### src/rtl/video_mode_scheduler.sv
// ---------------------------------------------------------------------------
// video_mode_scheduler
//   Chooses the test-pattern mode that the pattern generator shows. The mode
//   changes only at frame boundaries. It can rotate on a timer (auto_en),
//   counted in frames, or change on an explicit request.
//
// Ports
//   clk, rst_n           pixel clock, asynchronous active-low reset
//   next_pixel           the video output consumed a pixel this cycle
//   row_address          row of the current pixel
//   col_address          column of the current pixel
//   auto_en              enables automatic rotation every FRAMES_PER_MODE frames
//   req_valid/req_ready  mode request handshake
//   req_mode             requested mode
//   pattern_mode         mode currently driven to the pattern generator
//   mode_changed         one-cycle pulse in the first cycle a new mode is visible
//   req_error            one-cycle pulse after a request for an illegal mode
//   frame_count          frames completed, wraps at 16 bits
//
// Handshake: a request is taken in any cycle where req_valid && req_ready.
// req_ready depends only on state, never on req_valid. After a legal request
// is taken, req_ready stays low until the new mode has been applied.
// ---------------------------------------------------------------------------
module video_mode_scheduler #(
  parameter int ROW_ADDR_WIDTH  = 10,
  parameter int COL_ADDR_WIDTH  = 11,
  parameter int MAX_ROW         = 1024,
  parameter int MAX_COL         = 1280,
  parameter int MODE_WIDTH      = 2,
  parameter int NUM_MODES       = 4,
  parameter int FRAMES_PER_MODE = 60,
  parameter int RESET_MODE      = 1
) (
  input  logic                      clk,
  input  logic                      rst_n,
  input  logic                      next_pixel,
  input  logic [ROW_ADDR_WIDTH-1:0] row_address,
  input  logic [COL_ADDR_WIDTH-1:0] col_address,
  input  logic                      auto_en,
  input  logic                      req_valid,
  output logic                      req_ready,
  input  logic [MODE_WIDTH-1:0]     req_mode,
  output logic [MODE_WIDTH-1:0]     pattern_mode,
  output logic                      mode_changed,
  output logic                      req_error,
  output logic [15:0]               frame_count
);

  localparam int DWELL_W = (FRAMES_PER_MODE > 1) ? $clog2(FRAMES_PER_MODE) : 1;

  typedef enum logic [1:0] {
    ST_RUN     = 2'd0,
    ST_PENDING = 2'd1,
    ST_APPLY   = 2'd2
  } state_t;

  state_t                state_q, state_d;
  logic [MODE_WIDTH-1:0] pattern_mode_q, pattern_mode_d;
  logic [MODE_WIDTH-1:0] stored_mode_q, stored_mode_d;
  logic [DWELL_W-1:0]    dwell_q, dwell_d;
  logic [15:0]           frame_count_q, frame_count_d;
  logic                  frame_end_q, frame_end_d;
  logic                  mode_changed_q, mode_changed_d;
  logic                  req_error_q, req_error_d;

  logic                  last_pixel;
  logic                  accept;
  logic                  req_legal;
  logic [MODE_WIDTH-1:0] next_mode;

  assign last_pixel = next_pixel &&
                      (row_address == ROW_ADDR_WIDTH'(MAX_ROW - 1)) &&
                      (col_address == COL_ADDR_WIDTH'(MAX_COL - 1));
  assign accept     = req_valid && (state_q == ST_RUN);
  assign req_legal  = int'(req_mode) < NUM_MODES;
  // Wrap to mode 0 when the current mode is out of range as well.
  assign next_mode  = (int'(pattern_mode_q) >= NUM_MODES - 1) ? '0
                                                              : pattern_mode_q + 1'b1;

  always_comb begin
    state_d        = state_q;
    pattern_mode_d = pattern_mode_q;
    stored_mode_d  = stored_mode_q;
    dwell_d        = dwell_q;
    mode_changed_d = 1'b0;
    req_error_d    = 1'b0;
    frame_end_d    = last_pixel;
    frame_count_d  = frame_count_q + {15'd0, frame_end_q};

    case (state_q)
      ST_RUN: begin
        if (accept) begin
          if (req_legal) begin
            stored_mode_d = req_mode;
            state_d       = ST_PENDING;
          end else begin
            req_error_d = 1'b1;
          end
        end
        // A request taken on this same frame_end waits for the next boundary.
        // It does not stop the auto rotation on this boundary.
        if (frame_end_q && auto_en) begin
          if (dwell_q == DWELL_W'(FRAMES_PER_MODE - 1)) begin
            pattern_mode_d = next_mode;
            dwell_d        = '0;
            mode_changed_d = 1'b1;
          end else begin
            dwell_d = dwell_q + 1'b1;
          end
        end
      end
      ST_PENDING: begin
        // The request wins over auto rotation on this boundary.
        if (frame_end_q) begin
          state_d = ST_APPLY;
          dwell_d = '0;
        end
      end
      ST_APPLY: begin
        state_d        = ST_RUN;
        pattern_mode_d = stored_mode_q;
        dwell_d        = '0;
        mode_changed_d = 1'b1;
      end
      default: state_d = ST_RUN;
    endcase
  end

  always_ff @(posedge clk or negedge rst_n) begin
    if (!rst_n) begin
      state_q        <= ST_RUN;
      pattern_mode_q <= MODE_WIDTH'(RESET_MODE);
      stored_mode_q  <= '0;
      dwell_q        <= '0;
      frame_count_q  <= '0;
      frame_end_q    <= 1'b0;
      mode_changed_q <= 1'b0;
      req_error_q    <= 1'b0;
    end else begin
      state_q        <= state_d;
      pattern_mode_q <= pattern_mode_d;
      stored_mode_q  <= stored_mode_d;
      dwell_q        <= dwell_d;
      frame_count_q  <= frame_count_d;
      frame_end_q    <= frame_end_d;
      mode_changed_q <= mode_changed_d;
      req_error_q    <= req_error_d;
    end
  end

  assign req_ready    = (state_q == ST_RUN);
  assign pattern_mode = pattern_mode_q;
  assign mode_changed = mode_changed_q;
  assign req_error    = req_error_q;
  assign frame_count  = frame_count_q;

endmodule

### config.mk
export PLATFORM = asap7
export DESIGN_NAME = video_mode_scheduler
export DESIGN_NICKNAME = d
export VERILOG_FILES = /design/src/rtl/video_mode_scheduler.sv
export SDC_FILE = /design/constraint.sdc
export NUM_CORES = 1
export LEC_CHECK = 0
export ABC_CLOCK_PERIOD_IN_PS = 280
export BUFFER_PORTS_ARGS = -buffer_cell BUFx2_ASAP7_75t_R
export CAP_MARGIN = 10
export CORE_MARGIN = 1.5
export CORE_UTILIZATION = 50
export CORNER = BC
export CTS_BUF_LIST = BUFx4_ASAP7_75t_R BUFx8_ASAP7_75t_R
export CTS_CLUSTER_SIZE = 25
export DETAILED_ROUTE_END_ITERATION = 8
export PLACE_DENSITY = 0.81
export SYNTH_ARGS = -nofsm -noshare
export SYNTH_HDL_FRONTEND = slang
export SYNTH_SLANG_ARGS = --single-unit
### constraint.sdc
# times in ps, capacitances in fF
create_clock -name clk -period 280 [get_ports clk]
set_input_delay 28 -clock clk [delete_from_list [all_inputs] [get_ports clk]]
set_output_delay 28 -clock clk [all_outputs]
set_load 3 [all_outputs]
==> flow_metrics.env, run 1 <==
export IMPL_drive_gt1_share_pct=39.8
export IMPL_start_util_pct=52.3
export IMPL_die_w_um=9.74
export IMPL_clock_latency_ps=40
export IMPL_grt_max_degree=31
export IMPL_crit_path_cell_trace="OR4x1 -> OR5x1 -> OR4x1 -> OR4x1 -> XNOR2x1"
export IMPL_p_per_area_nw_per_um2=8750
export IMPL_crit_reg2reg_launch="frame_end_q"
export IMPL_layout_commonest_cell="BUFx2"
export IMPL_post_route_min_period_ps=238
export IMPL_num_antenna_cells=0
export IMPL_reg2reg_to="frame_count[15]"
export IMPL_h_tree_depth=2
export IMPL_nets=264
export IMPL_slowest_delay_ps=58
export IMPL_slew_violations=0
export IMPL_overflow=0
export IMPL_rrSetupSlack_ps=42
export IMPL_firstDrtPassIters=2
export IMPL_cp_start_kind="flip-flop"
export IMPL_relSlewSlack_pct=69.6
export IMPL_synth_cell_type_count=25
export IMPL_track_usage_pct=5.63
export IMPL_max_freq_mhz=4210
export IMPL_synth_area_top_cells="DFFASRHQNx1 50%, XNOR2x2 9.2%, INVx1 5.8%, AND2x2 5.0%, OR3x1 4.2%"
export IMPL_grt_pass1_wl_um=705
export IMPL_worstPathMaxFanout=7
export IMPL_hold_viol_final=0
export IMPL_synth_top_cell_by_area="DFFASRHQNx1"
export IMPL_cp_top_family="simple AND/OR/NAND/NOR gates"
export IMPL_seq_area_um2=11.4
export IMPL_hpwl_um=349
export IMPL_drv_cap=0
export IMPL_use_m2_pct=11.5
export IMPL_reg2reg_depth=5
export IMPL_viasPerCell=5.69
export IMPL_fin_skew_ps=1.92
export IMPL_grt_use_m3_pct=10.5
export IMPL_final_cell_mix="51 x BUFx2, 30 x INVx1, 30 x DFFASRHQNx1, 30 x TIEHIx1"
export IMPL_wl_um=436
export IMPL_cts_resized=0
export IMPL_grt_pass1_vias=1521
export IMPL_cts_made_buffers=5
export IMPL_multi_input_area_um2=9.56
export IMPL_tightest_slew_ps=97.1
export IMPL_portBuffers=47
export IMPL_crit_type="flip-flop to flip-flop"
export IMPL_m2_length_um=157
export IMPL_num_fill_cells=247
export IMPL_p_leak_uw=0.0151
export IMPL_cts_tree="built"
export IMPL_finalSetupViolations=0
export IMPL_crit_arrival_ps=264
export IMPL_dieArea_um2=94.8
export IMPL_synth_top_area_share_pct=50.1
export IMPL_coreArea_um2=43.4
export IMPL_rows=24
export IMPL_grt_setup_unrepaired="no"
export IMPL_remaining_drc_errors=0
export IMPL_m4_usage_pct=4.53
export IMPL_root_buffer="BUFx4"
export IMPL_drtIter0Drc=22
export IMPL_wl_per_cell_um=1.54
export IMPL_crit_required_ps=306
export IMPL_wl_m3_um=203
export IMPL_gp_congestion=0.522
export IMPL_cp_end_kind="flip-flop"
export IMPL_setup_tns_ps=0
export IMPL_critical_path_slowest_cell="DFFASRHQNx1"
export IMPL_io_pins=49
export IMPL_die_h_um=9.74
export IMPL_postRouteAntennaNets=0
export IMPL_seq_area_frac_synth_pct=50.1
export IMPL_m4WireLength_um=68
export IMPL_busiest_layer="M2"
export IMPL_clk_pin_slew_ps=14
export IMPL_yosysWarnings=1
export IMPL_status="finished clean"
export IMPL_period_share_pct=84.9
export IMPL_area_delta_synth_final_pct=29.9
export IMPL_synth_area_um2=22.7
export IMPL_hold_path_class="input pin to asynchronous set/reset pin"
export IMPL_syn_area_per_cell_um2=0.147
export IMPL_holdWs_ps=3.18
export IMPL_cts_sinks=30
export IMPL_irDropWorstVdd_v=0.00274
export IMPL_clockBufferDepth=2
export IMPL_vias=1616
export IMPL_crit_top_cell="OR4x1"
export IMPL_synth_seq_cells=30
export IMPL_synthCells=154
export IMPL_cp_num_buf_inv=0
==> worst max-delay path by stage <==
| stage | slack [ps] | endpoint | depth (start not counted) | from |
|---|---|---|---|---|
| floorplan | 53 | frame_count[15] | 5 | frame_end_q |
| global placement | 48 | frame_count[15] | 5 | frame_end_q |
| finish | 42 | frame_count[15] | 5 | frame_end_q |
| global route | 37 | frame_count[15] | 5 | frame_end_q |
| CTS | 43 | frame_count[15] | 5 | frame_end_q |
| detailed placement | 46 | frame_count[15] | 5 | frame_end_q |
==> flip-flops by register name, indices dropped and copies added, names as in the netlist <==
register       count
frame_count       16
dwell_q            6
pattern_mode       2
state_q            2
stored_mode_q      2
frame_end_q        1
mode_changed       1
==> cells in the mapped netlist <==
library cell and count:
OAI21x1 7, XNOR2x2 13, AND2x2 13, OA211x2 4
AO32x1 1, AND3x1 3, TIELOx1 1, AOI211x1 1
NOR2x1 5, TIEHIx1 1, AND5x1 1, AND4x1 5
OAI22x1 1, DFFASRHQNx1 30, OR3x1 11, OR2x2 1
AO21x1 6, INVx1 30, XNOR2x1 2, NAND2x1 2
OR4x1 5, OA21x2 4, OR5x1 1, XOR2x2 1
BUFx2 5
==> logic make-up after synthesis <==
logic type             count (synthesis)  synth area share (%)
AND/OR/NAND/NOR                       47                  19.0
other                                  2                 0.385
buffers and inverters                 35                  7.39
AO/OA/AOI/OAI                         24                  11.7
XOR/XNOR                              16                  11.4
flip-flops                            30                  50.1
==> repair_timing <==
| action | in CTS | in global routing |
|---|---|---|
| setup buffers | 0 | 0 |
| hold buffers | 3 | 1 |
| hold endpoints to repair | 2 | 1 |
==> power breakdown <==
group / switching, uW / internal [uW] / total, uW
clock network: 54.4 / 60.5 / 115
registers: 5.14 / 109 / 114
logic: 14.7 / 14.3 / 29.1
total: 74.3 / 184 / 258
==> layout make-up <==
class	count	area share [%]
clock buffers	6	2.32
clock inverters	1	0.247
inverters	30	4.45
multi-input cells	87	32.4
flip-flops and latches	30	38.6
well taps	48	4.75
tie cells	31	4.60
repair buffers	51	12.6
==> through the flow <==
stage | instances | total power (uW) | util [%] | setup WS (ps) | area (um^2)
5_1_grt | 284 | 265 | 67.9 | 37.1 | 29.5
4_1_cts | 283 | 259 | 67.8 | 42.9 | 29.4
3_3_place_gp | 273 | 144 | 65.5 | 47.7 | 28.4
6_report | 284 | 258 | 67.9 | 42.2 | 29.5
3_5_place_dp | 273 | 145 | 65.5 | 45.8 | 28.4
2_1_floorplan | 183 | 132 | - | 53.3 | 24.0
==> layer usage <==
| layer | share of wire, % | up-vias |
|---|---|---|
| M5 | 1.8 | 0 |
| M2 | 36 | 872 |
| M6 | 0 | 0 |
| M1 | - | 625 |
| M3 | 47 | 106 |
| M4 | 16 | 13 |
| M7 | 0 | - |
(Power assumes the default switching activity.)
==> inputs of run 2 (changes only) <==
--- a/config.mk
+++ b/config.mk
@@ -5,7 +5,7 @@
 export SDC_FILE = /design/constraint.sdc
 export NUM_CORES = 1
 export LEC_CHECK = 0
-export ABC_CLOCK_PERIOD_IN_PS = 280
+export ABC_CLOCK_PERIOD_IN_PS = 231
 export BUFFER_PORTS_ARGS = -buffer_cell BUFx2_ASAP7_75t_R
 export CAP_MARGIN = 10
 export CORE_MARGIN = 1.5
==> constraint.sdc (replaced) <==
# times in ps, capacitances in fF
create_clock -name clk -period 231 [get_ports clk]
set_input_delay 23.1 -clock clk [delete_from_list [all_inputs] [get_ports clk]]
set_output_delay 23.1 -clock clk [all_outputs]
set_load 3 [all_outputs]
==> flow_metrics.env, run 2 (synthesized netlist as in run 1, its figures left out) <==
export IMPL_drive_gt1_share_pct=41.6
export IMPL_placed_cell_area_um2=29.0
export IMPL_final_core_util_pct=69.3
export IMPL_slew_violations=0
export IMPL_clock_latency_ps=40
export IMPL_crit_required_ps=257
export IMPL_cp_start_kind="flip-flop"
export IMPL_finalSetupViolations=0
export IMPL_wl_um=420
export IMPL_track_usage_pct=5.61
export IMPL_remaining_drc_errors=0
export IMPL_area_delta_synth_final_pct=32.5
export IMPL_h_tree_depth=2
export IMPL_m2_length_um=167
export IMPL_fin_skew_ps=2.04
export IMPL_p_leak_uw=0.0160
export IMPL_overflow=0
export IMPL_io_pins=49
export IMPL_vias=1602
export IMPL_cp_top_family="simple AND/OR/NAND/NOR gates"
export IMPL_cp_num_buf_inv=0
export IMPL_max_freq_mhz=4640
export IMPL_crit_arrival_ps=241
export IMPL_cts_setup_buffers=0
export IMPL_wl_m3_um=182
export IMPL_rows=24
export IMPL_cp_end_kind="flip-flop"
export IMPL_post_route_min_period_ps=215
export IMPL_tightest_slew_ps=100
export IMPL_dieArea_um2=94.8
export IMPL_crit_path_cell_trace="OR4x1 -> OR5x1 -> OR4x1 -> OR4x1 -> XNOR2x1"
export IMPL_hold_path_class="input pin to flip-flop"
export IMPL_grt_pass1_wl_um=696
export IMPL_worstPathMaxFanout=4
export IMPL_drtIter0Drc=17
export IMPL_holdPathStages=3
export IMPL_p_per_area_nw_per_um2=10400
export IMPL_cts_sinks=30
export IMPL_wl_per_cell_um=1.44
export IMPL_num_antenna_cells=0
export IMPL_m4WireLength_um=60
export IMPL_irDropWorstVdd_v=0.00274
export IMPL_viasPerCell=5.51
export IMPL_postLayoutCellArea_um2=30.1
export IMPL_firstDrtPassIters=3
export IMPL_clk_pin_slew_ps=14
export IMPL_start_util_pct=52.3
export IMPL_ctsHoldBuffers=5
export IMPL_final_cell_mix="52 x BUFx2, 30 x INVx1, 30 x DFFASRHQNx1, 30 x TIEHIx1"
export IMPL_critical_path_depth=5
export IMPL_hold_viol_final=0
export IMPL_cts_resized=0
export IMPL_slowest_delay_ps=46
export IMPL_cts_tree="built"
export IMPL_cts_made_buffers=5
export IMPL_critical_path_slowest_cell="DFFASRHQNx1"
export IMPL_grt_max_degree=31
export IMPL_die_w_um=9.74
export IMPL_die_h_um=9.74
export IMPL_postRouteAntennaNets=0
export IMPL_largest_register_ffs=16
export IMPL_reg2reg_depth=5
export IMPL_drv_cap=0
export IMPL_crit_type="flip-flop to flip-flop"
export IMPL_period_share_pct=93.2
export IMPL_gp_congestion=0.529
export IMPL_grt_pass1_vias=1549
export IMPL_portBuffers=47
export IMPL_total_power_uw=314
export IMPL_grt_setup_unrepaired="no"
export IMPL_crit_top_cell="OR4x1"
export IMPL_clockBufferDepth=2
export IMPL_layout_commonest_cell="BUFx2"
export IMPL_relSlewSlack_pct=68.6
export IMPL_setup_tns_ps=0
export IMPL_hpwl_um=350
export IMPL_root_buffer="BUFx4"
export IMPL_coreArea_um2=43.4
export IMPL_status="finished clean"
export IMPL_nets=271
==> run 2: cell count changes in the layout (fill, tap and decap cells not counted), sizes merged <==
cell,change
BUF,+7
==> run 2: power by group <==
group | internal [uW] | total (uW) | switching [uW] | leakage, uW
combinational | 18.4 | 37.6 | 19.2 | 0.0122
sequential | 132 | 137 | 4.87 | 0.00322
clock | 73.3 | 139 | 65.8 | 0.000582
==> run 2: per-stage QoR <==
stage | setup slack [ps] | hold WS, ps | cells
floorplan | 4.34 | -2.69 | 183
global placement | 21.1 | 34.1 | 279
detailed placement | 18.3 | 34.2 | 279
CTS | 16.0 | 3.06 | 291
global route | 11.5 | 2.39 | 291
finish | 15.7 | 3.41 | 291
==> run 2: worst register-to-register path, stage delays in order, from the launching register on <==
cell         delay, ps
DFFASRHQNx1         46
OR4x1               38
OR5x1               38
OR4x1               37
OR4x1               33
XNOR2x1             10
==> run 2: per-layer routing <==
| layer | GRT usage, % | up-vias | part of all wire [%] |
|---|---|---|---|
| M1 | - | 641 | - |
| M3 | 10.0 | 97 | 43 |
| M4 | 4.02 | 14 | 14 |
| M5 | 1.43 | 0 | 2.4 |
| M2 | 12.1 | 850 | 40 |
| M7 | 0 | - | 0 |
| M6 | 0 | 0 | 0 |
==> run 2: worst paths after layout <==
path,slack [ps],from,endpoint
min in group asynchronous,7,rst_n,pattern_mode[1]
setup / recovery,16,frame_count[1],frame_count[15]
max in group asynchronous,186,rst_n,pattern_mode[0]
hold / removal,3,col_address[3],frame_end_q
setup reg to reg,16,frame_count[1],frame_count[15]
hold reg to reg,40,stored_mode_q[0],pattern_mode[0]
==> run 2: cell type report <==
class / count / area (um^2)
fill: 240 / 13.3
timing repair buffer: 58 / 4.32
tap: 48 / 1.40
clock inverter: 1 / 0.0729
multi-input combinational: 87 / 9.56
inverter: 30 / 1.31
tie: 31 / 1.36
clock buffer: 6 / 0.685
sequential: 30 / 11.4
==> inputs of run 3 (changes only) <==
--- a/config.mk
+++ b/config.mk
@@ -6,7 +6,7 @@
 export NUM_CORES = 1
 export LEC_CHECK = 0
 export ABC_CLOCK_PERIOD_IN_PS = 231
-export BUFFER_PORTS_ARGS = -buffer_cell BUFx2_ASAP7_75t_R
+export BUFFER_PORTS_ARGS = -buffer_cell BUFx3_ASAP7_75t_R
 export CAP_MARGIN = 10
 export CORE_MARGIN = 1.5
 export CORE_UTILIZATION = 50
==> flow_metrics.env, run 3 (synthesized netlist as in run 1, its figures left out) <==
export IMPL_layout_commonest_cell="BUFx3"
export IMPL_dieArea_um2=94.8
export IMPL_crit_path_cell_trace="OR4x1 -> OR5x1 -> OR4x1 -> OR4x1 -> XNOR2x1"
export IMPL_grt_max_degree=31
export IMPL_slew_violations=0
export IMPL_die_w_um=9.74
export IMPL_cp_start_kind="flip-flop"
export IMPL_crit_top_cell="OR4x1"
export IMPL_gp_congestion=0.536
export IMPL_num_antenna_cells=0
export IMPL_p_per_area_nw_per_um2=10300
export IMPL_rows=24
export IMPL_fin_skew_ps=2.20
export IMPL_crit_arrival_ps=241
export IMPL_remaining_drc_errors=0
export IMPL_cts_setup_buffers=0
export IMPL_viasPerCell=5.61
export IMPL_final_cell_mix="53 x BUFx3, 30 x INVx1, 30 x DFFASRHQNx1, 30 x TIEHIx1"
export IMPL_vias=1633
export IMPL_hold_path_class="input pin to asynchronous set/reset pin"
export IMPL_crit_required_ps=258
export IMPL_critical_path_slowest_cell="DFFASRHQNx1"
export IMPL_drive_gt1_share_pct=41.6
export IMPL_start_util_pct=52.3
export IMPL_clockBufferDepth=2
export IMPL_largest_register_ffs=16
export IMPL_portBuffers=47
export IMPL_overflow=0
export IMPL_track_usage_pct=5.66
export IMPL_period_share_pct=92.9
export IMPL_die_h_um=9.74
export IMPL_cts_sinks=30
export IMPL_cts_tree="built"
export IMPL_clock_latency_ps=40
export IMPL_h_tree_depth=2
export IMPL_grt_pass1_vias=1566
export IMPL_cp_num_buf_inv=0
export IMPL_drv_cap=0
export IMPL_coreArea_um2=43.4
export IMPL_post_route_min_period_ps=215
export IMPL_max_freq_mhz=4660
export IMPL_irDropWorstVdd_v=0.00270
export IMPL_worstPathMaxFanout=4
export IMPL_num_fill_cells=239
export IMPL_cp_top_family="simple AND/OR/NAND/NOR gates"
export IMPL_slowest_delay_ps=47
export IMPL_setup_tns_ps=0
export IMPL_io_pins=49
export IMPL_nets=271
export IMPL_crit_type="flip-flop to flip-flop"
export IMPL_wl_um=437
export IMPL_grt_setup_unrepaired="no"
export IMPL_cp_end_kind="flip-flop"
export IMPL_p_leak_uw=0.0173
export IMPL_hold_viol_final=0
export IMPL_area_delta_synth_final_pct=35.5
export IMPL_finalSetupViolations=0
export IMPL_firstDrtPassIters=2
export IMPL_relSlewSlack_pct=78.5
export IMPL_root_buffer="BUFx4"
export IMPL_status="finished clean"
export IMPL_hpwl_um=348
export IMPL_holdWs_ps=0.826
export IMPL_postRouteAntennaNets=0
export IMPL_drtIter0Drc=58
export IMPL_cts_made_buffers=5
export IMPL_wl_per_cell_um=1.50
export IMPL_grt_pass1_wl_um=703
export IMPL_clk_pin_slew_ps=14
export IMPL_tightest_slew_ps=68.9
[run 3: cell count changes in the layout (fill, tap and decap cells not counted)]
cell,delta
BUFx3,+47
BUFx2,-47
[run 3: metal layers]
| layer | GRT usage (%) | wire length, um |
|---|---|---|
| M2 | 11.6 | 161 |
| M3 | 10.0 | 193 |
| M4 | 4.53 | 71 |
| M5 | 1.82 | 11 |
| M6 | 0 | 0 |
| M7 | 0 | 0 |
[run 3: path summary, 6_finish.rpt]
check	start	to	slack, ps	depth (start not counted)
min in group clk	col_address[3]	frame_end_q	3	3
setup / recovery	frame_count[1]	frame_count[15]	16	5
max in group asynchronous	rst_n	pattern_mode[0]	199	2
hold / removal	rst_n	dwell_q[0]	0.8	2
setup reg to reg	frame_count[1]	frame_count[15]	16	5
hold reg to reg	stored_mode_q[0]	pattern_mode[0]	41	1
[run 3: final cells by class]
class | count | area [um^2] | share of cell area (%)
sequential | 30 | 11.4 | 37.0
clock inverter | 1 | 0.0729 | 0.237
multi-input combinational | 87 | 9.56 | 31.1
tie | 31 | 1.36 | 4.41
clock buffer | 6 | 0.685 | 2.23
inverter | 30 | 1.31 | 4.27
timing repair buffer | 58 | 5.00 | 16.3
tap | 48 | 1.40 | 4.55
[run 3: repair_timing]
action,4_1_cts,5_1_grt
gates resized for setup,0,0
endpoints found under the hold margin,33,0
hold buffers,5,0
[run 3: per-stage QoR]
stage	utilization, %	cells	power, uW	setup WS (ps)	cell area [um^2]
after floorplan	-	183	160	4.34	24.0
final	70.9	291	318	16.4	30.8
after CTS	70.9	291	319	17.0	30.8
after global placement	68.3	279	180	21.3	29.6
after detailed placement	68.3	279	180	19.1	29.6
after global routing	70.9	291	326	11.3	30.8
[run 3: power breakdown]
group / switching [uW] / internal (uW) / total (uW)
logic: 19.3 / 22.2 / 41.5
registers: 4.99 / 132 / 137
clock network: 65.8 / 73.3 / 139
total: 90.2 / 228 / 318
